--- config.mk ---
export PLATFORM = asap7
export DESIGN_NAME = camera_capture_window
export DESIGN_NICKNAME = d
export VERILOG_FILES = /design/src/rtl/camera_capture_window.sv
export SDC_FILE = /design/constraint.sdc
export NUM_CORES = 1
export LEC_CHECK = 0
export ABC_CLOCK_PERIOD_IN_PS = 680
export BUFFER_PORTS_ARGS = -buffer_cell BUFx2_ASAP7_75t_R
export CAP_MARGIN = 0
export CORE_MARGIN = 2
export CORE_UTILIZATION = 62
export CORNER = BC
export CTS_CLUSTER_DIAMETER = 8
export DETAILED_ROUTE_END_ITERATION = 12
export PLACE_DENSITY = 0.86
export RECOVER_POWER = 25
export SYNTH_ARGS = -nofsm -noshare
export SYNTH_HDL_FRONTEND = slang
export SYNTH_SLANG_ARGS = --single-unit
--- constraint.sdc ---
# times in ps, capacitances in fF
create_clock -name clock_pixel_in -period 680 [get_ports clock_pixel_in]
set_input_delay 34 -clock clock_pixel_in [delete_from_list [all_inputs] [get_ports clock_pixel_in]]
set_output_delay 34 -clock clock_pixel_in [all_outputs]
set_load 1 [all_outputs]
--- src/rtl/camera_capture_window.sv ---
// camera_capture_window: crops, decimates and packs one whole frame per capture request into 8-bit buffer writes.
module camera_capture_window #(
    parameter int PIXEL_WIDTH   = 10,
    parameter int COORD_WIDTH   = 12,
    parameter int ADDRESS_WIDTH = 18,
    parameter int BUFFER_DEPTH  = 40000
) (
    input  logic                     clock_pixel_in,
    input  logic                     reset_pixel_in,
    input  logic [PIXEL_WIDTH-1:0]   pixel_red_data_in,
    input  logic [PIXEL_WIDTH-1:0]   pixel_green_data_in,
    input  logic [PIXEL_WIDTH-1:0]   pixel_blue_data_in,
    input  logic                     line_valid_in,
    input  logic                     frame_valid_in,
    input  logic [COORD_WIDTH-1:0]   x_start_in,
    input  logic [COORD_WIDTH-1:0]   x_end_in,
    input  logic [COORD_WIDTH-1:0]   y_start_in,
    input  logic [COORD_WIDTH-1:0]   y_end_in,
    input  logic [1:0]               decimation_in,
    input  logic [1:0]               format_in,
    input  logic                     capture_start_in,
    output logic                     capture_busy_out,
    output logic                     capture_done_out,
    output logic                     overflow_out,
    output logic [ADDRESS_WIDTH-1:0] bytes_written_out,
    output logic [ADDRESS_WIDTH-1:0] write_address_out,
    output logic [7:0]               write_data_out,
    output logic                     write_enable_out
);
    localparam int P = PIXEL_WIDTH;
    localparam int C = COORD_WIDTH;
    localparam logic [1:0] S_IDLE = 2'd0, S_ARMED = 2'd1, S_CAPTURE = 2'd2, S_DRAIN = 2'd3;
    localparam logic [ADDRESS_WIDTH:0] DEPTH = (ADDRESS_WIDTH+1)'(BUFFER_DEPTH);
    logic [1:0]     r_state;
    logic           r_fv_d, r_lv_d;
    logic [C-1:0]   r_x, r_y, r_xs, r_xe, r_ys, r_ye;
    logic [1:0]     r_dec;
    logic           r_gray;
    logic           r_s1_sel;
    logic [7:0]     r_s1_byte;
    logic [C-1:0]   w_mask, w_dx, w_dy;
    logic           w_sel, w_full, w_wr;
    logic [P+1:0]   w_sum;
    logic [P+9:0]   w_sum_top;
    logic [7:0]     w_byte;
    always_comb begin
        w_mask    = (r_dec == 2'd1) ? C'(1) : (r_dec == 2'd2) ? C'(3) : '0;
        w_dx      = r_x - r_xs;
        w_dy      = r_y - r_ys;
        w_sel     = frame_valid_in && line_valid_in && r_x >= r_xs && r_x < r_xe &&
                    r_y >= r_ys && r_y < r_ye && (w_dx & w_mask) == '0 && (w_dy & w_mask) == '0;
        w_sum     = (P+2)'(pixel_red_data_in) + ((P+2)'(pixel_green_data_in) << 1) + (P+2)'(pixel_blue_data_in);
        // top eight bits of the sum, zero-padded below for narrow pixels
        w_sum_top = {w_sum, 8'd0} >> (P+2);
        w_byte    = r_gray ? w_sum_top[7:0] :
                    {pixel_red_data_in[P-1:P-3], pixel_green_data_in[P-1:P-3], pixel_blue_data_in[P-1:P-2]};
        w_full    = {1'b0, bytes_written_out} == DEPTH;
        w_wr      = r_s1_sel && !w_full;
        capture_busy_out = r_state != S_IDLE;
    end
    always_ff @(posedge clock_pixel_in or posedge reset_pixel_in) begin
        if (reset_pixel_in) begin
            r_state           <= S_IDLE;
            r_fv_d            <= 1'b0;
            r_lv_d            <= 1'b0;
            r_x               <= '0;
            r_y               <= '0;
            r_xs              <= '0;
            r_xe              <= '0;
            r_ys              <= '0;
            r_ye              <= '0;
            r_dec             <= '0;
            r_gray            <= 1'b0;
            r_s1_sel          <= 1'b0;
            r_s1_byte         <= '0;
            capture_done_out  <= 1'b0;
            overflow_out      <= 1'b0;
            bytes_written_out <= '0;
            write_address_out <= '0;
            write_data_out    <= '0;
            write_enable_out  <= 1'b0;
        end else begin
            r_fv_d           <= frame_valid_in;
            r_lv_d           <= line_valid_in;
            r_x              <= !line_valid_in ? '0 : (frame_valid_in && !(&r_x)) ? r_x + 1'b1 : r_x;
            r_y              <= !frame_valid_in ? '0 : (r_lv_d && !line_valid_in && !(&r_y)) ? r_y + 1'b1 : r_y;
            r_s1_sel         <= w_sel && r_state == S_CAPTURE;
            r_s1_byte        <= w_byte;
            write_enable_out <= w_wr;
            if (w_wr) begin
                write_address_out <= bytes_written_out;
                write_data_out    <= r_s1_byte;
                bytes_written_out <= bytes_written_out + 1'b1;
            end
            if (r_s1_sel && w_full)
                overflow_out <= 1'b1;
            case (r_state)
                S_IDLE: if (capture_start_in) begin
                    r_state           <= S_ARMED;
                    capture_done_out  <= 1'b0;
                    overflow_out      <= 1'b0;
                    bytes_written_out <= '0;
                    r_xs              <= x_start_in;
                    r_xe              <= x_end_in;
                    r_ys              <= y_start_in;
                    r_ye              <= y_end_in;
                    r_dec             <= decimation_in;
                    r_gray            <= format_in == 2'd1;
                end
                S_ARMED:   r_state <= (frame_valid_in && !r_fv_d) ? S_CAPTURE : S_ARMED;
                S_CAPTURE: r_state <= frame_valid_in ? S_CAPTURE : S_DRAIN;
                default: begin
                    r_state          <= S_IDLE;
                    capture_done_out <= 1'b1;
                end
            endcase
        end
    end
endmodule

==> metrics.md, run 1 <==
| Metric | Value |
|---|---|
| DRC viols | `0` |
| CTS tree | `done` |
| Int Power | `0.708 mW` |
| DRT antenna net count | `0` |
| Slew HR | `-13.9%` |
| CP Depth | `4` |
| FMAX | `3.19 GHz` |
| Slowest CP cell | `DFFASRHQNx1` |
| Final Instance Area | `139 um2` |
| Switching power | `0.341 mW` |
| Reg2reg start | `r_state[0]$_DFFE_PP0P_` |
| Worst skew pair latency | `62 ps` |
| RSZ-0062 raised after global routing | `no` |
| CP Max Fanout | `120` |
| Pwr dens | `7550 mW/mm2` |
| PortBufs | `134` |
| Vias per cell | `6.56` |
| Post-synthesis sequential area ratio | `46.9%` |
| Crit path launch | `r_state[0]$_DFFE_PP0P_` |
| Worst Path Arrival | `361 ps` |
| Worst slew pin tran | `364 ps` |
| Share of layout cells above drive strength 1 | `44.8%` |
| Cells on worst reg2reg path | `4` |
| Core Footprint | `171 um2` |
| Most common cell after layout, fill and taps aside | `BUFx2` |
| Setup slack after layout | `366 ps` |
| Logic gate share of total power | `32.3%` |
| H-tree depth | `4` |
| DRT Pass-1 Iters | `4` |
| Pwr Total | `1.05 mW` |
| Sequential power share | `38.5%` |
| Failing checks | `max-slew violations` |
| Primary FF master, synth | `DFFASRHQNx1` |
| Die Wd | `17.3 um` |
| Most used cell, CP | `NAND2x1` |
| Fin util | `81.3%` |
| Max Cap Viol | `0` |
| Nets | `1,210` |
| DR vias | `8,004` |
| Drt wl/cell | `1.88 um` |
| Outcome | `complete, but fails checks` |
| Initial Util | `63.9%` |
| Mean Syn Cell Area | `0.147 um2` |
| GP Congestion | `0.551` |
| Post-Syn Instances | `741` |
| Commonest non-fill, non-tap cells in the layout | `BUFx2, DFFASRHQNx1, TIEHIx1` |
| Largest net degree at the start of global routing | `121` |
| WL M3 | `1190 um` |
| Crit path launch type | `register` |
| Async set-or-reset flop fraction in the synthesized netlist | `100%` |
| Setup TNS | `0 ps` |
| Die height | `17.3 um` |
| VDD IR max | `2.69 mV` |
| DP Worst Slack | `374 ps` |
| Worst hold path class | `input pin to register` |
| Overall Global Routing Usage | `9.33%` |
| WL M2 | `762 um` |
| Post-CTS Setup Inserts | `0` |
| Top Family by Delay on Critical Path | `simple AND/OR/NAND/NOR gates` |
| Static leakage | `74.9 nW` |
| IO Pins | `135` |
| Required time of the critical path | `727 ps` |
| Cell breakdown of the critical path | `NAND2x1 -> OR2x4 -> NAND2x1 -> OA21x2` |
| CTS resizes | `0` |
| CTS clk-pin slew, worst paths | `11 ps` |
| Post-Syn Area | `109 um2` |
| DP Wirelength | `1600 um` |
| Area growth from synthesis to layout | `27.2%` |
| Fin. max-slew vios | `44` |
| # diodes | `0` |
| Yosys warnings | `1` |
| Clk root buf | `BUFx4` |
| Site Rows | `48` |
| Kind of critical path | `register to register` |
| Bufs and invs on worst path | `0` |
| Clock sink count | `135` |
| Yosys reg bits | `135` |
| Synth cell types | `46` |
| End of the critical path | `r_xe[11]$_DFFE_PP0P_` |
| Die ar. | `298 um2` |
| Final setup violation count | `0` |
| Sw frac | `32.5%` |
| Global-route wire length before repair | `3710 um` |
| Final WL | `2290 um` |
| Hold buffers post-CTS | `111` |
| Global route total overflow | `0` |
| Vias in the first global route | `7,570` |
| Drt first-iter violations | `242` |
| Flop2flop setup slack | `366 ps` |
| Final hold violation count | `0` |
| CTS max path bufs | `2` |
| Worst Setup End Kind | `register` |
| Clock group share of total power | `29.2%` |
| Reg2reg end | `r_xe[11]$_DFFE_PP0P_` |
| Worst Clk Skew | `4.70 ps` |
| DP Area | `125 um2` |
| Fin crit share | `46.1%` |
| Crit-path max cell delay | `60 ps` |
| TritonCTS buffer count | `17` |
| Min Clock Period, post-route | `314 ps` |
| Wire length on M4 | `239 um` |
-- kinds of logic after synthesis --
kind of cell | synth area share, %
buf+inv | 6.45
fa+ha+maj | 3.74
xor+xnor | 6.19
simple gates | 19.5
flops | 46.9
compound gates | 17.1
other cells | 0.0401
-- power by group through the flow --
stage	logic, mW	clock network, mW	registers [mW]
after floorplan	0.291	0	0.393
final	0.339	0.307	0.403
after global placement	0.312	0	0.406
after CTS	0.331	0.309	0.403
after global routing	0.348	0.319	0.407
after detailed placement	0.316	0	0.407
-- metrics by stage --
stage	hold WS, ps	instances
after floorplan	24.0	875
after global placement	40.2	1075
after detailed placement	39.9	1075
after CTS	1.25	1218
after global routing	0.735	1221
final	3.07	1221
-- routing by layer --
metal	share of wire, %	track usage, %
M2	33	19.3
M4	10	3.25
M6	0	0
M3	52	19.8
M5	4.5	3.12
M7	0	0
-- worst register-to-register path: stages, from the launching register on --
cell and delay, ps:
DFFASRHQNx1 60, NAND2x1 16, OR2x4 55, NAND2x1 149, OA21x2 21
-- state kept, by name, indices dropped and copies added, names as in the netlist --
signal and flops:
write_data_out 8, r_xe 12, write_address_out 18, r_x 12
r_ye 12, bytes_written_out 18, r_s1_byte 8, r_ys 12
capture_done_out 1, write_enable_out 1, r_xs 12, overflow_out 1
r_y 12, r_state 2, r_gray 1, r_s1_sel 1
r_fv_d 1, r_dec 2, r_lv_d 1
-- worst min-delay path by stage --
stage                                      from                          endpoint  slack, ps  cells past startpoint
2_1_floorplan                    frame_valid_in                  r_fv_d$_DFF_PP0_         24                      0
4_1_cts                            format_in[0]                r_gray$_DFFE_PP0P_          1                      3
3_5_place_dp   write_address_out[0]$_DFFE_PP0P_  write_address_out[0]$_DFFE_PP0P_         40                      1
3_3_place_gp   write_address_out[0]$_DFFE_PP0P_  write_address_out[0]$_DFFE_PP0P_         40                      1
6_report                         frame_valid_in                  r_fv_d$_DFF_PP0_          3                      2
5_1_grt                          frame_valid_in                  r_fv_d$_DFF_PP0_        0.7                      2
-- cells in the mapped netlist (all sizes together) (3+ instances only) --
library cell	n	share of area [%]
AND4	4	0.37
AND3	27	2.2
OR3	39	3.2
INV	108	4.4
OA21	83	7.8
AND5	4	0.59
AO32	3	0.32
AO21	20	1.6
AO221	6	0.80
MAJ	14	1.7
OA222	4	0.64
NAND2	86	6.9
XNOR2	30	4.4
OR2	23	2.0
BUF	31	2.1
OA211	12	1.3
OR4	6	0.57
OR5	5	0.53
AOI21	5	0.53
XOR2	12	1.8
AND2	31	2.5
AO22	7	0.84
DFFASRHQN	135	47
AOI22	3	0.40
NOR2	8	0.64
OAI21	13	1.4
FA	11	2.1
-- layout make-up --
type	count	area, um2
Sequential cell	135	51.2
Clock buffer	22	4.30
Inverter	108	4.75
Fill cell	797	32.0
Tie cell	135	5.90
Clock inverter	10	0.802
Timing Repair Buffer	249	18.2
Tap cell	96	2.80
Multi-Input combinational cell	466	50.9
No activity file was read; power rests on OpenSTA's default activity.
==> run 2, diff against run 1 <==
ABC_CLOCK_PERIOD_IN_PS = 325   (was 680)
CORE_UTILIZATION = 58   (was 62)
PLACE_DENSITY = 0.82   (was 0.86)
clock period = 325 ps   (was 680 ps; I/O delays follow)
==> run 2 against run 1 <==
The flow finishes with violations (max-capacitance violations, max-slew violations). Maximum frequency rose by 14%. Critical path depth up 3. Die area is 5.3% higher. Clock skew up 0.51 ps. Flip-flop and latch count unchanged. Clock-buffer cell count is 2 lower. First-iteration DRC count fell by 7.4%. Non-clock buffer count is 74 higher. Worst setup slack worse by 320 ps. Sequential power up 110%. Via count increased by 4.8%. Sequential share of layout area decreased by 1.4 points.
==> metrics.md, run 2 (same netlist as run 1, synthesis figures left out) <==
| Metric | Value |
|---|---|
| Global route total overflow | `0` |
| Initial Util | `59.2%` |
| Overall Global Routing Usage | `9.33%` |
| Most common cell after layout, fill and taps aside | `BUFx2` |
| Crit-path max cell delay | `54 ps` |
| Worst Clk Skew | `5.21 ps` |
| PortBufs | `134` |
| CTS resizes | `0` |
| Worst slew pin tran | `527 ps` |
| Area growth from synthesis to layout | `32.3%` |
| CTS clk-pin slew, worst paths | `15 ps` |
| GP Congestion | `0.548` |
| Hold WS | `1.98 ps` |
| Largest net degree at the start of global routing | `78` |
| Reg2reg end | `r_x[7]$_DFFE_PP0P_` |
| CTS tree | `done` |
| Fin crit share | `84.5%` |
| Largest regs | `bytes_written_out: 18 flops, write_address_out: 18 flops` |
| Cells on worst reg2reg path | `7` |
| DRC viols | `0` |
| Slew HR | `-64.8%` |
| Worst skew pair latency | `63 ps` |
| Clock sink count | `135` |
| Crit path launch type | `register` |
| Vias per cell | `6.46` |
| Min Clock Period, post-route | `275 ps` |
| Static leakage | `79.2 nW` |
| Failing checks | `max-capacitance violations, max-slew violations` |
| Worst Setup End Kind | `register` |
| CTS max path bufs | `2` |
| Worst Path Arrival | `322 ps` |
| Pwr dens | `16,200 mW/mm2` |
| Outcome | `complete, but fails checks` |
| Fin. max-slew vios | `78` |
| Final hold violation count | `0` |
| CP Max Fanout | `7` |
| Nets | `1,284` |
| Reg2reg start | `r_x[4]$_DFFE_PP0P_` |
| H-tree depth | `4` |
| DR vias | `8,389` |
| Bufs and invs on worst path | `0` |
| Crit path launch | `r_x[4]$_DFFE_PP0P_` |
| Drt wl/cell | `1.83 um` |
| Top Family by Delay on Critical Path | `simple AND/OR/NAND/NOR gates` |
| IO Pins | `135` |
| Clk root buf | `BUFx4` |
| DRT antenna net count | `0` |
| End of the critical path | `r_x[7]$_DFFE_PP0P_` |
| # diodes | `0` |
| Global-route wire length before repair | `3950 um` |
| Final setup violation count | `0` |
| Kind of critical path | `register to register` |
| TritonCTS buffer count | `17` |
| CP Depth | `7` |
| Drt first-iter violations | `224` |
| Share of layout cells above drive strength 1 | `48.2%` |
| Slowest CP cell | `OR5x1` |
| Die ar. | `314 um2` |
| Max Cap Viol | `1` |
| Setup TNS | `0 ps` |
| Filler cell count | `867` |
| FMAX | `3.64 GHz` |
| Cell breakdown of the critical path | `OR5x1 -> OR4x1 -> OR5x1 -> NAND2x2 -> OR4x1 -> XNOR2x2 -> AND2x2` |
| DRT Pass-1 Iters | `4` |
| Die height | `17.7 um` |
| RSZ-0062 raised after global routing | `no` |
| Required time of the critical path | `372 ps` |
| Die Wd | `17.7 um` |
| Final WL | `2380 um` |
| Worst hold path class | `input pin to register` |
| Core Footprint | `184 um2` |
| Flop2flop setup slack | `50 ps` |
| VDD IR max | `6.23 mV` |
| Commonest non-fill, non-tap cells in the layout | `BUFx2, DFFASRHQNx1, TIEHIx1` |
| DP Wirelength | `1600 um` |
| Site Rows | `50` |
| Vias in the first global route | `8,024` |
-- run 2: area by class of cell --
class	instances	area [um2]	area share [%]
tap	100	2.92	2.02
multi-input combinational	466	50.9	35.2
tie	135	5.90	4.09
timing repair buffer	323	23.8	16.4
clock buffer	20	3.91	2.71
sequential	135	51.2	35.4
clock inverter	12	1.11	0.767
inverter	108	4.75	3.29
-- run 2: what timing repair did --
item / CTS / global route
hold buffers: 178 / 4
setup buffers: 0 / 0
hold endpoints to repair: 124 / 4
-- run 2: through the flow --
stage	worst slack (ps)	total power, mW	area [um2]	std cells	util (%)
floorplan	57.0	1.43	115	875	-
global placement	60.8	1.51	126	1085	68.4
detailed placement	56.5	1.51	126	1085	68.4
CTS	52.2	2.32	144	1295	78.2
global route	40.2	2.42	144	1299	78.3
finish	50.3	2.34	144	1299	78.3
-- run 2: layer usage --
| layer | GRT usage [%] | routed length [um] | vias up |
|---|---|---|---|
| M3 | 19.6 | 1250 | 535 |
| M7 | 0 | 0 | - |
| M1 | - | - | 3189 |
| M6 | 0 | 0 | 0 |
| M5 | 3.03 | 90 | 0 |
| M2 | 19.8 | 806 | 4568 |
| M4 | 3.00 | 233 | 97 |
-- run 2: worst min-delay path by stage --
stage                         startpoint  slack [ps]             endpoint  cells past startpoint
final                      x_start_in[5]           2  r_xs[5]$_DFFE_PP0P_                      5
after floorplan           frame_valid_in           6     r_fv_d$_DFF_PP0_                      0
after detailed placement   x_start_in[6]          33  r_xs[6]$_DFFE_PP0P_                      2
after CTS                  x_start_in[5]         0.3  r_xs[5]$_DFFE_PP0P_                      5
after global routing         x_end_in[0]        -0.2  r_xe[0]$_DFFE_PP0P_                      5
after global placement     y_start_in[7]          33  r_ys[7]$_DFFE_PP0P_                      2
-- run 2: worst reg2reg max path: stages (launching register included) --
cell         delay (ps)
DFFASRHQNx1          51
OR5x1                41
OR4x1                35
OR5x1                54
NAND2x2              21
OR4x1                21
XNOR2x2              22
AND2x2               14
-- run 2: power breakdown --
part           leakage, nW  total, mW  switching [mW]  internal (mW)
combinational         59.7      0.858           0.340          0.518
sequential            14.9      0.845           0.154          0.691
clock                 4.56      0.640           0.280          0.359
==> run 3, diff against run 2 <==
ABC_CLOCK_PERIOD_IN_PS = 250   (was 325)
CORE_UTILIZATION = 52   (was 58)
PLACE_DENSITY = 0.77   (was 0.82)
clock period = 250 ps   (was 325 ps; I/O delays follow)
==> run 3 against run 2 <==
The run now ends clean. Non-clock buffer count up 72. Clock power rose by 34%. Utilization decreased by 5.4 points. Die area up 8.9%. Register-to-register slack worse by 46 ps. Largest cell class unchanged. Highest routed layer unchanged.
==> metrics.md, run 3 (same netlist as run 1, synthesis figures left out) <==
| Metric | Value |
|---|---|
| Outcome | `finished, final reports clean` |
| PortBufs | `134` |
| Final setup violation count | `0` |
| Reg area | `51.2 um2` |
| Reg2reg end | `r_x[5]$_DFFE_PP0P_` |
| Area growth from synthesis to layout | `37.9%` |
| DRT Pass-1 Iters | `4` |
| Share of layout cells above drive strength 1 | `51.1%` |
| H-tree depth | `4` |
| Site Rows | `53` |
| CTS max path bufs | `2` |
| Cell breakdown of the critical path | `OR5x1 -> OR4x1 -> OR5x1 -> BUFx3 -> AND4x1 -> XNOR2x2 -> AND2x2` |
| TritonCTS buffer count | `17` |
| Global-route wire length before repair | `4090 um` |
| Pwr dens | `20,600 mW/mm2` |
| Slowest CP cell | `DFFASRHQNx1` |
| Filler cell count | `977` |
| Max Cap Viol | `0` |
| DRT antenna net count | `0` |
| Min-delay src | `y_end_in[6]` |
| Slew HR | `53.5%` |
| Worst hold path class | `input pin to register` |
| Kind of critical path | `register to register` |
| Die Wd | `18.5 um` |
| Flop2flop setup slack | `5 ps` |
| Min Clock Period, post-route | `245 ps` |
| IO Pins | `135` |
| Setup TNS | `0 ps` |
| Nets | `1,356` |
| Most used cell, CP | `OR5x1` |
| Required time of the critical path | `296 ps` |
| Worst Hold Depth | `5` |
| Drt first-iter violations | `164` |
| Worst skew pair latency | `63 ps` |
| DP Wirelength | `1720 um` |
| CP Max Fanout | `6` |
| Vias per cell | `6.38` |
| Commonest non-fill, non-tap cells in the layout | `BUFx2, DFFASRHQNx1, TIEHIx1` |
| Worst Clk Skew | `4.50 ps` |
| CTS clk-pin slew, worst paths | `12 ps` |
| Initial Util | `52.9%` |
| Largest net degree at the start of global routing | `47` |
| FMAX | `4.07 GHz` |
| Final WL | `2530 um` |
| Worst slew pin tran | `149 ps` |
| CTS tree | `done` |
| Post-CTS Setup Inserts | `0` |
| VDD IR max | `6.71 mV` |
| Static leakage | `85.1 nW` |
| Clk root buf | `BUFx4` |
| Crit path launch type | `register` |
| Core Footprint | `206 um2` |
| Fin. max-slew vios | `0` |
| Bufs and invs on worst path | `1` |
| Vias in the first global route | `8,380` |
| Worst Hold End | `r_ye[6]$_DFFE_PP0P_` |
| Fin crit share | `98.2%` |
| # diodes | `0` |
| DR vias | `8,779` |
| Die height | `18.5 um` |
| DRC viols | `0` |
| GP Congestion | `0.557` |
| Worst Setup End Kind | `register` |
| Clock sink count | `135` |
| Die ar. | `342 um2` |
| Pwr Total | `3.11 mW` |
| Most common cell after layout, fill and taps aside | `BUFx2` |
| Crit path launch | `r_x[2]$_DFFE_PP0P_` |
| Cells on worst reg2reg path | `7` |
| Largest regs | `bytes_written_out: 18 flops, write_address_out: 18 flops` |
| Overall Global Routing Usage | `8.98%` |
| Multi-input combinational cell area | `50.9 um2` |
| RSZ-0062 raised after global routing | `no` |
| Drt wl/cell | `1.83 um` |
| Global route total overflow | `0` |
| Crit-path max cell delay | `46 ps` |
| Reg2reg start | `r_x[2]$_DFFE_PP0P_` |
| Worst Path Arrival | `292 ps` |
| Final hold violation count | `0` |
| Top Family by Delay on Critical Path | `simple AND/OR/NAND/NOR gates` |
## run 3: cell count changes in the layout (fill, tap and decap cells not counted), moves of 2 or more
cell,before,now
BUFx3,4,31
INVx4,4,1
BUFx2,318,363
BUFx8,0,2
INVx3,2,5
INVx5,6,3
## run 3: worst min-delay path, stage by stage
cell and delay [ps]:
BUFx2 11, BUFx2 12, BUFx2 12, OA21x2 16, BUFx2 12
## run 3: worst max-delay path by stage
| stage | cells after the start | slack [ps] | to |
|---|---|---|---|
| floorplan | 8 | -5 | bytes_written_out[17]$_DFF_PP0_ |
| global placement | 7 | 13 | r_x[5]$_DFFE_PP0P_ |
| detailed placement | 7 | 10 | r_x[5]$_DFFE_PP0P_ |
| CTS | 7 | 7 | r_x[1]$_DFFE_PP0P_ |
| global route | 7 | 0.7 | r_x[8]$_DFFE_PP0P_ |
| finish | 7 | 5 | r_x[5]$_DFFE_PP0P_ |
## run 3: metal layers
| metal | wire (um) | global-route usage [%] | vias to the layer above | share of wire, % |
|---|---|---|---|---|
| M1 | - | - | 3334 | - |
| M2 | 875 | 19.0 | 4772 | 35 |
| M3 | 1290 | 19.1 | 564 | 51 |
| M4 | 250 | 2.76 | 109 | 9.9 |
| M5 | 106 | 2.82 | 0 | 4.2 |
| M6 | 0 | 0 | 0 | 0 |
| M7 | 0 | 0 | - | 0 |
## run 3: layout make-up
cell class	instances	area share [%]
multi-input cells	466	33.8
inverters	108	3.16
clock buffers	23	2.98
flip-flops and latches	135	34.0
well taps	106	2.05
repair buffers	395	19.5
clock inverters	9	0.504
tie cells	135	3.92
## run 3: per-stage QoR
step	setup slack (ps)	utilization (%)	hold slack, ps	area, um2	cells
global placement	12.6	62.5	24.8	129	1120
CTS	6.86	72.8	0.0471	150	1372
detailed placement	10.3	62.5	25.4	129	1120
global route	0.700	72.9	0.0801	150	1377
finish	4.60	72.9	1.91	150	1377
floorplan	-5.08	-	2.53	115	875
## run 3: power breakdown
group	switching [mW]	internal, mW	leakage (nW)	total (mW)
Combinational	0.458	0.691	65.4	1.15
Sequential	0.201	0.895	14.9	1.10
Clock	0.341	0.519	4.79	0.860
## run 3: repair_timing
item | 4_1_cts | 5_1_grt
hold buffers | 220 | 5
hold endpoints to repair | 111 | 5
resized for setup | 0 | 0
